[config.mk]
export PLATFORM = ihp-sg13g2
export DESIGN_NAME = ptn_player
export DESIGN_NICKNAME = d
export VERILOG_FILES = /design/src/rtl/ptn_pkg.sv /design/src/rtl/ptn_fifo2.sv /design/src/rtl/ptn_player.sv
export SDC_FILE = /design/constraint.sdc
export NUM_CORES = 1
export LEC_CHECK = 0
export ABC_AREA = 0
export BUFFER_PORTS_ARGS = -buffer_cell sg13g2_buf_2
export CAP_MARGIN = 25
export CORE_MARGIN = 25
export CORE_UTILIZATION = 59
export DETAILED_ROUTE_END_ITERATION = 16
export GPL_TIMING_DRIVEN = 1
export PLACE_DENSITY = 0.85
export SLEW_MARGIN = 0
export SYNTH_ARGS = -nofsm -noshare
export SYNTH_HDL_FRONTEND = slang
export SYNTH_SLANG_ARGS = --single-unit
[constraint.sdc]
create_clock -name clk -period 2.3 [get_ports clk]
set_input_delay 0.23 -clock clk [delete_from_list [all_inputs] [get_ports clk]]
set_output_delay 0.23 -clock clk [all_outputs]
set_load 0.005 [all_outputs]
[src/rtl/ptn_pkg.sv]
// Shared definitions for the pattern player: default widths, RAM address width
// and the playback FSM state encoding.
package ptn_pkg;

    localparam int unsigned PTN_ADDR_W = 16;
    localparam int unsigned PTN_DATA_W = 16;
    localparam int unsigned RAM_ADDR_W = 24;

    typedef enum logic [1:0] {
        ST_IDLE  = 2'd0,
        ST_RUN   = 2'd1,
        ST_DRAIN = 2'd2
    } state_t;

endpackage

[src/rtl/ptn_fifo2.sv]
// Two-entry FIFO buffering RAM read data for the pattern stream.
// Flush is synchronous and overrides any push/pop in the same cycle.
module ptn_fifo2 #(
    parameter int unsigned DATA_W = 16
) (
    input  logic              clk,
    input  logic              rst,
    input  logic              flush,
    input  logic              push,
    input  logic [DATA_W-1:0] push_data,
    input  logic              pop,
    output logic [DATA_W-1:0] head,
    output logic              not_empty,
    output logic [1:0]        count
);

    logic [DATA_W-1:0] mem [2];
    logic              wr_ptr;
    logic              rd_ptr;

    always_ff @(posedge clk) begin
        if (rst) begin
            for (int unsigned i = 0; i < 2; i++) begin
                mem[i] <= '0;
            end
            wr_ptr <= 1'b0;
            rd_ptr <= 1'b0;
            count  <= '0;
        end else if (flush) begin
            wr_ptr <= 1'b0;
            rd_ptr <= 1'b0;
            count  <= '0;
        end else begin
            if (push) begin
                mem[wr_ptr] <= push_data;
                wr_ptr      <= ~wr_ptr;
            end
            if (pop) begin
                rd_ptr <= ~rd_ptr;
            end
            count <= count + {1'b0, push} - {1'b0, pop};
        end
    end

    assign head      = mem[rd_ptr];
    assign not_empty = (count != 2'd0);

endmodule

[src/rtl/ptn_player.sv]
// Pattern player: host access port to a single-port RAM in IDLE, and looped
// streaming of an address range out through a 2-entry FIFO during playback.
module ptn_player
    import ptn_pkg::*;
#(
    parameter int unsigned ADDR_W = PTN_ADDR_W,
    parameter int unsigned DATA_W = PTN_DATA_W
) (
    input  logic                  clk,
    input  logic                  rst,
    input  logic                  host_we,
    input  logic                  host_re,
    input  logic [ADDR_W-1:0]     host_addr,
    input  logic [DATA_W-1:0]     host_wdata,
    output logic [DATA_W-1:0]     host_rdata,
    output logic                  host_rvalid,
    output logic                  host_err,
    input  logic                  start,
    input  logic                  abort,
    input  logic [ADDR_W-1:0]     start_addr,
    input  logic [ADDR_W-1:0]     end_addr,
    input  logic [7:0]            loop_cnt,
    output logic                  busy,
    output logic                  done,
    output logic [DATA_W-1:0]     ptn_data,
    output logic                  ptn_valid,
    input  logic                  ptn_ready,
    output logic                  ram_en,
    output logic                  ram_we,
    output logic [RAM_ADDR_W-1:0] ram_addr,
    output logic [DATA_W-1:0]     ram_wdata,
    input  logic [DATA_W-1:0]     ram_rdata
);

    state_t            state;
    state_t            state_nx;
    logic [ADDR_W-1:0] ptr;
    logic [ADDR_W-1:0] start_q;
    logic [ADDR_W-1:0] end_q;
    logic [7:0]        passes;
    logic              inflight;
    logic              host_pend;
    logic              err_q;
    logic              done_q;
    logic              done_nx;
    logic              issue;
    logic              host_wr;
    logic              host_rd;
    logic              host_bad;
    logic              last_fetch;
    logic              fifo_pop;
    logic              fifo_flush;
    logic [1:0]        fifo_count;
    logic [2:0]        level;

    assign host_wr    = !rst && (state == ST_IDLE) && host_we;
    assign host_rd    = !rst && (state == ST_IDLE) && host_re && !host_we;
    assign host_bad   = (state != ST_IDLE) ? (host_we || host_re) : (host_we && host_re);
    assign fifo_pop   = ptn_valid && ptn_ready;
    assign fifo_flush = abort && (state != ST_IDLE);
    assign last_fetch = (ptr == end_q) && (passes <= 8'd1);
    // Occupancy after this edge; counting the pop keeps 1 word/cycle with ready held high.
    assign level      = {1'b0, fifo_count} + {2'b0, inflight} - {2'b0, fifo_pop};

    always_comb begin
        state_nx = state;
        done_nx  = 1'b0;
        issue    = 1'b0;
        unique case (state)
            ST_IDLE: begin
                if (start) state_nx = ST_RUN;
            end
            ST_RUN: begin
                if (abort) begin
                    state_nx = ST_IDLE;
                end else begin
                    issue = (level < 3'd2);
                    if (issue && last_fetch) state_nx = ST_DRAIN;
                end
            end
            ST_DRAIN: begin
                if (abort) begin
                    state_nx = ST_IDLE;
                end else if (!ptn_valid && !inflight) begin
                    state_nx = ST_IDLE;
                    done_nx  = 1'b1;
                end
            end
            default: state_nx = ST_IDLE;
        endcase
        if (rst) issue = 1'b0;
    end

    always_ff @(posedge clk) begin
        if (rst) begin
            state       <= ST_IDLE;
            ptr         <= '0;
            start_q     <= '0;
            end_q       <= '0;
            passes      <= '0;
            inflight    <= 1'b0;
            host_pend   <= 1'b0;
            host_rvalid <= 1'b0;
            host_rdata  <= '0;
            err_q       <= 1'b0;
            done_q      <= 1'b0;
        end else begin
            state       <= state_nx;
            done_q      <= done_nx;
            inflight    <= issue;
            host_pend   <= host_rd;
            host_rvalid <= host_pend;
            if (host_pend) host_rdata <= ram_rdata;
            if (host_bad) err_q <= 1'b1;
            if (state == ST_IDLE && start) begin
                start_q <= start_addr;
                end_q   <= end_addr;
                ptr     <= start_addr;
                passes  <= (loop_cnt == 8'd0) ? 8'd1 : loop_cnt;
            end else if (issue) begin
                if (ptr == end_q) begin
                    if (passes > 8'd1) begin
                        ptr    <= start_q;
                        passes <= passes - 8'd1;
                    end
                end else begin
                    ptr <= ptr + ADDR_W'(1);
                end
            end
        end
    end

    always_comb begin
        ram_en    = issue || host_wr || host_rd;
        ram_we    = host_wr;
        ram_addr  = '0;
        ram_wdata = '0;
        if (host_wr || host_rd) begin
            ram_addr = RAM_ADDR_W'(host_addr);
        end else if (issue) begin
            ram_addr = RAM_ADDR_W'(ptr);
        end
        if (host_wr) ram_wdata = host_wdata;
    end

    assign busy     = (state != ST_IDLE);
    assign done     = done_q;
    assign host_err = err_q;

    ptn_fifo2 #(
        .DATA_W(DATA_W)
    ) u_fifo (
        .clk      (clk),
        .rst      (rst),
        .flush    (fifo_flush),
        .push     (inflight),
        .push_data(ram_rdata),
        .pop      (fifo_pop),
        .head     (ptn_data),
        .not_empty(ptn_valid),
        .count    (fifo_count)
    );

endmodule
==> summary.txt, run 1 <==
Hold Buf Count CTS: 0
failing checks: max-fanout violations
Metal3 wire length: 11650 um
CP Max Fanout: 8
CP max-delay cell: nor4_1
Vias: 5954
initial core utilization: 0.6101
Peak Freq: 0.5066 GHz
WHS: 0.03154 ns
worst skew pair latency: 0.36 ns
final hold vios: 0
initial antenna violation count: 0
pin count of the biggest net entering global routing: 17
Final Cycle Share: 0.8583
CP arrival: 1.74 ns
CTS root buf: buf_8
Post-synth top flop: dfrbpq_1
nets: 1133
Avg WL per Cell: 27.12 um
crit path launch type: flip-flop
Mean Syn Cell Area: 16.36 um2
CTS buffer count: 49
commonest cells after routing, fill and taps aside: buf_2 (166), dfrbpq_1 (116), tiehi (116), nand2_1 (90), a21oi_1 (69)
Slew Viols, Final: 0
Synth Warn #: 1
DRT Pass-1 Iters: 4
Detail Route Metal4 WL: 1089 um
DRC Markers: 0
DR iter-0 viols: 372
pwr/cell area: 402.5 nW/um2
Routed Antenna Nets: 0
GPL Wtd Cong: 0.5600
# resized after CTS: 0
antenna diode count: 0
Well-Tap Cells: 0
WP data required: 2.07 ns
slew at the pin closest to its max-slew limit: 0.3112 ns
sequential share of the synthesized area: 0.4901
Metal2 WL: 15680 um
Die Span X: 190.2 um
Worst-path clk slew: 0.02 ns
post-CTS setup buffer count: 0
outcome: finished, violations left
worst setup path category: reg2out
Chip Height: 190.2 um
RR Startpoint: ptr[1]$_SDFFE_PP0P_
I/O Pins: 174
area grow syn2layout: 32.84%
Avg Vias per Cell: 5.681
H-tree depth: 5
vias in the first global route: 5978
Final setup viols: 0
max incr delay on CP: 0.25 ns
GR Util All Layers: 0.1036
crit path launch: state[0]$_SDFFE_PP0P_
area of the mapped netlist: 11600 um2
clock buffer depth: 3
minimum clock period: 1.974 ns
die area: 36170 um2
VDD IR max: 8.554 mV
HP Class: in2reg
first-pass GRT wire length: 42950 um
setup tns final: 0 ns
CP Capture Type: output pin
crit-path cells: inv_2 > nor4_1 > nand3_1 > buf_2 > inv_1 > buf_1 > a22oi_1 > inv_1 > buf_2
number of max-cap violations: 0
Cell variety after synth: 34
Core ar.: 19010 um2
Worst Skew: 0.01015 ns
Rel. slew slack: 0.8759
Leakage: 340.7 nW
std cell rows: 36
max-fanout violation count: 1
Filler Cell Count: 728
unrepaired setup endpoints after global routing: no
Hold Crit Start: host_we
CTS tree: done
Mapped Cells: 709
total grt overflow: 0
Post-Route WL: 28420 um
FF+latch count, synth: 116
CTS Sinks: 116
most common cell after layout, fill and taps aside: buf_2
share of layout cells above drive strength 1: 0.2137
DPL Wire Length: 20330 um
Port Buffer Count: 165
==> worst max-delay path: cells and delay by family, from the launching register on <==
kind                   cells  cell delay [ns]
flip-flops                 1             0.20
AO/OA/AOI/OAI              1             0.12
AND/OR/NAND/NOR            2             0.39
buffers and inverters      6             0.68
==> per-stage QoR <==
step	area, um2	worst slack [ns]	total power [W]	util	std cells
finish	15400	0.3260	0.006200	0.8104	1048
global route	15400	0.1837	0.006380	0.8104	1048
CTS	15380	0.1332	0.006194	0.8092	1045
detailed placement	13810	0.4762	0.003298	0.7266	984
global placement	13810	0.5062	0.003288	0.7266	984
floorplan	12480	0.9550	0.003141	-	831
==> report_power, final <==
part,switching (W),internal (W)
logic,0.000236,0.000178
registers,0.0000486,0.00284
clock network,0.000830,0.00207
total,0.00111,0.00509
==> worst paths after layout <==
| path | to | slack (ns) | cells after the start |
|---|---|---|---|
| max | ram_addr[10] | 0.33 | 9 |
| min | host_pend$_SDFF_PP0_ | 0.03 | 2 |
| max reg2reg | passes[1]$_SDFFE_PP0P_ | 0.44 | 8 |
| min reg2reg | start_q[8]$_SDFFE_PP0P_ | 0.30 | 2 |
==> flip-flops by register name, indices dropped and copies added (netlist names), named ones only <==
signal         flops
done               1
end_q             16
host_err           1
host_pend          1
host_rdata        16
host_rvalid        1
inflight           1
passes             8
ptr               16
start_q           16
state              2
u_fifo.count       2
u_fifo.mem        32
u_fifo.rd_ptr      1
u_fifo.wr_ptr      1
==> routing by layer <==
layer   global-route usage  up-vias  share of wire
Metal1                   -     3031              -
Metal2              0.2817     2730           0.55
Metal3              0.1469      193           0.41
Metal4           0.0009815        0          0.038
Metal5                   0        -              0
==> Yosys cell counts (14+ instances only) <==
master	instances	share of area
nor4_1	14	0.013
nand2b_1	22	0.017
nor2_1	25	0.016
a22oi_1	18	0.017
a21oi_1	69	0.054
o21ai_1	35	0.027
nor2b_1	40	0.031
inv_1	29	0.014
and2_1	22	0.017
nand2_1	90	0.056
xor2_1	17	0.021
nand3_1	20	0.016
buf_2	20	0.016
buf_1	44	0.028
mux2_1	53	0.083
dfrbpq_1	116	0.49
==> kinds of logic (layout without fill, tap and decap cells) <==
| kind of cell | after synthesis | count (layout) | synth area share |
|---|---|---|---|
| AO/OA/AOI/OAI | 130 | 130 | 0.1078 |
| AND/OR/NAND/NOR | 281 | 281 | 0.2192 |
| buffers and inverters | 100 | 317 | 0.06494 |
| XOR/XNOR | 27 | 27 | 0.03380 |
| other | 2 | 124 | 0.001252 |
| multiplexers | 53 | 53 | 0.08293 |
| flip-flops | 116 | 116 | 0.4901 |
==> layout make-up <==
cell class / instances / area (um2) / area share
inverters: 30 / 165.1 / 0.01072
repair buffers: 226 / 1941 / 0.1260
clock inverters: 12 / 65.32 / 0.004240
tie cells: 124 / 899.9 / 0.05842
flip-flops and latches: 116 / 5683 / 0.3689
multi-input cells: 491 / 5146 / 0.3340
clock buffers: 49 / 1504 / 0.09764
(Power assumes the default switching activity.)
==> run 2: changes to the inputs <==
--- a/config.mk
+++ b/config.mk
@@ -9,10 +9,10 @@
 export BUFFER_PORTS_ARGS = -buffer_cell sg13g2_buf_2
 export CAP_MARGIN = 25
 export CORE_MARGIN = 25
-export CORE_UTILIZATION = 59
+export CORE_UTILIZATION = 55
 export DETAILED_ROUTE_END_ITERATION = 16
 export GPL_TIMING_DRIVEN = 1
-export PLACE_DENSITY = 0.85
+export PLACE_DENSITY = 0.8
 export SLEW_MARGIN = 0
 export SYNTH_ARGS = -nofsm -noshare
 export SYNTH_HDL_FRONTEND = slang
==> constraint.sdc (replaced) <==
create_clock -name clk -period 1.84 [get_ports clk]
set_input_delay 0.184 -clock clk [delete_from_list [all_inputs] [get_ports clk]]
set_output_delay 0.184 -clock clk [all_outputs]
set_load 0.005 [all_outputs]
==> run 2 against run 1 <==
  * The run still ends with max-fanout violations unresolved
  * Clock power increased by 25%
  * Sequential share of layout area shrank 1.4 points
  * Highest routed layer unchanged
  * Cell count is 4.4% higher
  * Critical endpoint is now ram_addr[6]
  * Non-clock buffer count grew 46
  * Critical path depth is the same
  * Clock skew fell by 0.0045 ns
  * Wire length shrank 2.0%
  * Worst hold slack worse by 0.024 ns
  * Total power rose by 26%
  * Via count rose by 1.7%
  * Largest power group unchanged
  * Count of clock-buffer cells in the layout unchanged
  * Final area increased by 4.0%
==> summary.txt, run 2 (synthesized netlist as in run 1, its figures left out) <==
CP Capture Type: output pin
I/O Pins: 174
Post-Route WL: 27850 um
antenna diode count: 0
pwr/cell area: 486.4 nW/um2
Port Buffer Count: 165
total grt overflow: 0
Well-Tap Cells: 0
worst setup path category: reg2out
Avg WL per Cell: 25.46 um
vias in the first global route: 6216
slack of the critical path: 0.1215 ns
final hold vios: 0
DR iter-0 viols: 373
Vias: 6055
HP Class: in2reg
DRC Markers: 0
VDD IR max: 10.70 mV
worst skew pair latency: 0.36 ns
DRT Pass-1 Iters: 4
Chip Height: 195.2 um
CP arrival: 1.53 ns
CP Max Fanout: 8
Core ar.: 20750 um2
Leakage: 421.8 nW
unrepaired setup endpoints after global routing: no
pin count of the biggest net entering global routing: 17
std cell rows: 38
slew at the pin closest to its max-slew limit: 0.3530 ns
H-tree depth: 5
minimum clock period: 1.718 ns
Cells on Worst Hold Path: 3
largest register by flop count: u_fifo.mem
Peak Freq: 0.5819 GHz
number of max-cap violations: 0
die area: 38100 um2
nets: 1179
CTS tree: done
commonest cells after routing, fill and taps aside: buf_2 (172), dfrbpq_1 (116), tiehi (116), nand2_1 (90), buf_1 (72)
setup tns final: 0 ns
share of layout cells above drive strength 1: 0.2139
CTS root buf: buf_8
reg2reg setup slack: 0.17 ns
GPL Wtd Cong: 0.5402
outcome: finished, violations left
Worst setup endpoint: ram_addr[6]
RR Startpoint: state[0]$_SDFFE_PP0P_
Avg Vias per Cell: 5.535
fin cells: 1094
most common cell after layout, fill and taps aside: buf_2
WP data required: 1.66 ns
Die Span X: 195.2 um
first-pass GRT wire length: 42620 um
failing checks: max-fanout violations
Worst-path clk slew: 0.02 ns
clock buffer depth: 3
worst slack, placed: 0.2272 ns
crit path launch type: flip-flop
Final Cycle Share: 0.9340
initial antenna violation count: 0
CTS buffer count: 49
DPL Wire Length: 20260 um
Worst Skew: 0.005637 ns
crit path launch: state[0]$_SDFFE_PP0P_
Worst Reg-to-Reg Cells: 10
Slew Viols, Final: 0
FF-to-FF End: ptr[11]$_SDFFE_PP0P_
initial core utilization: 0.5588
Routed Antenna Nets: 0
GR Util All Layers: 0.09546
Rel. slew slack: 0.8592
CTS Sinks: 116
Final Power: 0.007795 W
area grow syn2layout: 38.19%
placed cell count: 995
Largest register FFs: 32
max-fanout violation count: 1
Final setup viols: 0
-- run 2: layer usage --
layer   track usage  part of all wire  vias up  wire length (um)
Metal5            0                 0        -                 0
Metal4     0.001487             0.040        0              1125
Metal2       0.2478              0.54     2756             14970
Metal1            -                 -     3125                 -
Metal3       0.1441              0.42      174             11750
-- run 2: report_power, final --
group,switching [W],internal (W)
sequential,0.0000543,0.00354
clock,0.00104,0.00259
combinational,0.000306,0.000262
-- run 2: layout make-up --
cell class | count | area (um2)
inverters | 30 | 168.7
tie cells | 124 | 899.9
fillers | 846 | 4728
flip-flops and latches | 116 | 5683
clock buffers | 49 | 1504
repair buffers | 272 | 2547
multi-input cells | 491 | 5157
clock inverters | 12 | 65.32
-- run 2: per-stage QoR --
step                      cell area, um2  utilization  hold WS (ns)
after floorplan                    12480            -        0.2441
after global placement             13900       0.6698        0.2819
after detailed placement           13900       0.6698        0.2917
after CTS                          15940       0.7679     0.0001330
after global routing               16020       0.7722      0.002006
final                              16020       0.7722      0.007775
-- run 2: worst min-delay path by stage --
stage                       startpoint                      end  slack (ns)
5_1_grt                  start_addr[9]  start_q[9]$_SDFFE_PP0P_       0.002
6_report                   end_addr[6]    end_q[6]$_SDFFE_PP0P_       0.008
2_1_floorplan                  host_we     host_pend$_SDFF_PP0_        0.24
4_1_cts                  start_addr[1]  start_q[1]$_SDFFE_PP0P_      0.0001
3_3_place_gp     host_err$_SDFFE_PP0P_    host_err$_SDFFE_PP0P_        0.28
3_5_place_dp   start_q[3]$_SDFFE_PP0P_  start_q[3]$_SDFFE_PP0P_        0.29
-- run 2: critical path, stage by stage (launching register included) --
cell      delay [ns]
dfrbpq_1        0.20
inv_2           0.07
nor4_2          0.20
nand3_1         0.12
buf_2           0.11
inv_2           0.06
buf_1           0.17
a22oi_1         0.11
inv_1           0.05
buf_2           0.08
-- run 2: timing repair --
action,in CTS,in global routing
setup buffers,4,7
hold buffers,25,2
setup endpoints to repair,15,23
pin swaps,2,3
resized for setup,1,2
hold endpoints to repair,24,2
==> run 3: changes to the inputs <==
--- a/config.mk
+++ b/config.mk
@@ -9,10 +9,10 @@
 export BUFFER_PORTS_ARGS = -buffer_cell sg13g2_buf_2
 export CAP_MARGIN = 25
 export CORE_MARGIN = 25
-export CORE_UTILIZATION = 55
+export CORE_UTILIZATION = 50
 export DETAILED_ROUTE_END_ITERATION = 16
 export GPL_TIMING_DRIVEN = 1
-export PLACE_DENSITY = 0.8
+export PLACE_DENSITY = 0.73
 export SLEW_MARGIN = 0
 export SYNTH_ARGS = -nofsm -noshare
 export SYNTH_HDL_FRONTEND = slang
==> run 3 against run 2 <==
  * The run still ends with max-fanout violations unresolved
  * Non-clock buffer count up 3
  * Core utilization down 5.0 points
  * Critical endpoint is now ram_wdata[4]
  * Critical path depth unchanged
  * Count of clock-buffer cells in the layout unchanged
  * Register-to-register slack worse by 0.04 ns
  * Cell count up 0.27%
  * Total power about the same
  * Final area up 0.74%
  * Highest routed layer unchanged
  * Clock skew up 0.0040 ns
  * Sequential share of layout area down 0.26 points
==> summary.txt, run 3 (synthesized netlist as in run 1, its figures left out) <==
RR Startpoint: ptr[5]$_SDFFE_PP0P_
CTS root buf: buf_8
Leakage: 499.3 nW
Core ar.: 22360 um2
Worst Reg-to-Reg Cells: 8
Crit path top cell by count: buf_2
crit path launch type: input port
Post-DP Area: 13920 um2
Final Power: 0.007797 W
Peak Freq: 0.5780 GHz
first-pass GRT wire length: 41680 um
worst skew pair latency: 0.37 ns
CTS Sinks: 116
outcome: finished, violations left
CP max-delay cell: dlygate4sd3_1
DRT Pass-1 Iters: 4
I/O Pins: 174
Slew Viols, Final: 0
FF-to-FF End: ptr[10]$_SDFFE_PP0P_
WP data required: 1.66 ns
GR Util All Layers: 0.08787
setup tns final: 0 ns
antenna diode count: 0
Post-Route WL: 27600 um
area grow syn2layout: 39.21%
initial antenna violation count: 0
slew at the pin closest to its max-slew limit: 0.3152 ns
std cell rows: 39
initial core utilization: 0.5186
CTS tree: done
Chip Height: 202.3 um
Die Span X: 202.3 um
Avg WL per Cell: 25.16 um
commonest cells after routing, fill and taps aside: buf_2 (172), dfrbpq_1 (116), tiehi (116), nand2_1 (90), a21oi_1 (69)
CP Max Fanout: 8
share of layout cells above drive strength 1: 0.2151
final hold vios: 0
Largest register FFs: 32
worst slack, placed: 0.1026 ns
DRC Markers: 0
Filler Cell Count: 1056
failing checks: max-fanout violations
Worst-path clk slew: 0.02 ns
Port Buffer Count: 165
max-fanout violation count: 1
worst setup path category: in2out
pwr/cell area: 483.0 nW/um2
Rel. slew slack: 0.8743
crit-path cells: dlygate4sd3_1 > buf_2 > buf_1 > buf_1 > nor3_2 > buf_2 > buf_2 > and2_1 > buf_2
DR iter-0 viols: 289
Well-Tap Cells: 0
Avg Vias per Cell: 5.340
CTS buffer count: 49
Final Cycle Share: 0.9403
slack of the critical path: 0.1098 ns
most common cell after layout, fill and taps aside: buf_2
CP Capture Type: output pin
Hold Path End: start_q[2]$_SDFFE_PP0P_
number of max-cap violations: 0
reg2reg setup slack: 0.13 ns
H-tree depth: 5
clock buffer depth: 3
pin count of the biggest net entering global routing: 17
Buffers & Inverters on Critical Path: 7
CP arrival: 1.55 ns
CP top delay family: buffers and inverters
largest register by flop count: u_fifo.mem
Finished Cell Area: 16140 um2
unrepaired setup endpoints after global routing: no
GPL Wtd Cong: 0.5457
VDD IR max: 6.236 mV
total grt overflow: 0
Cells on Worst Hold Path: 3
max incr delay on CP: 0.36 ns
Vias: 5858
Final setup viols: 0
die area: 40920 um2
nets: 1182
Worst Skew: 0.009653 ns
Hold Crit Start: start_addr[2]
DPL Wire Length: 21210 um
minimum clock period: 1.730 ns
HP Class: in2reg
Routed Antenna Nets: 0
vias in the first global route: 6050
Finished Core Util: 0.7219
[run 3: cell types whose count changed in the layout (fill, tap and decap cells not counted), sizes merged]
cell and change:
buf -5, dlygate4sd3 +8
[run 3: final cells by class]
class	count	area (um2)	area share
sequential	116	5683	0.3520
multi-input combinational	491	5167	0.3201
timing repair buffer	275	2656	0.1645
clock buffer	49	1504	0.09318
tie	124	899.9	0.05575
inverter	30	166.9	0.01034
clock inverter	12	65.32	0.004046
[run 3: report_power, final]
| group | internal, W | total, W | switching, W |
|---|---|---|---|
| sequential | 0.00354 | 0.00360 | 0.0000553 |
| combinational | 0.000272 | 0.000574 | 0.000301 |
| clock | 0.00259 | 0.00362 | 0.00103 |
| total | 0.00641 | 0.00780 | 0.00139 |
[run 3: per-layer routing]
metal   wire [um]  up-vias  global-route usage  share of wire
Metal2      15100     2606              0.2253           0.55
Metal1          -     3136                   -              -
Metal5          0        -                   0              0
Metal3      11710      116              0.1349           0.42
Metal4        787        0           0.0009503          0.029
[run 3: what timing repair did]
item	4_1_cts	5_1_grt
setup buffers	2	3
hold endpoints to repair	32	4
pin swaps	1	1
gates resized for setup	1	5
hold buffers	33	2
endpoints found under the setup margin	17	36
[run 3: worst max path at each step]
stage | cells past startpoint | slack [ns] | endpoint | from
after detailed placement | 8 | 0.10 | ptr[15]$_SDFFE_PP0P_ | ptr[1]$_SDFFE_PP0P_
final | 9 | 0.11 | ram_wdata[4] | rst
after CTS | 7 | 0.01 | ram_addr[14] | state[1]$_SDFFE_PP0P_
after floorplan | 8 | 0.49 | passes[6]$_SDFFE_PP0P_ | ptr[1]$_SDFFE_PP0P_
after global placement | 8 | 0.11 | ptr[15]$_SDFFE_PP0P_ | ptr[1]$_SDFFE_PP0P_
after global routing | 9 | 0.008 | ram_wdata[4] | rst
[run 3: worst reg2reg max path, stage by stage, from the launching register on]
cell      delay, ns
dfrbpq_1       0.24
xor2_1         0.13
nor4_1         0.26
and4_1         0.30
buf_1          0.17
buf_1          0.20
nor3_2         0.12
a21oi_1        0.10
o21ai_1        0.06
[run 3: metrics by stage]
step / hold slack (ns) / std cells
floorplan: 0.2441 / 831
global placement: 0.2829 / 996
detailed placement: 0.2829 / 996
CTS: 0.001298 / 1092
global route: 0.0004944 / 1097
finish: 0.01166 / 1097
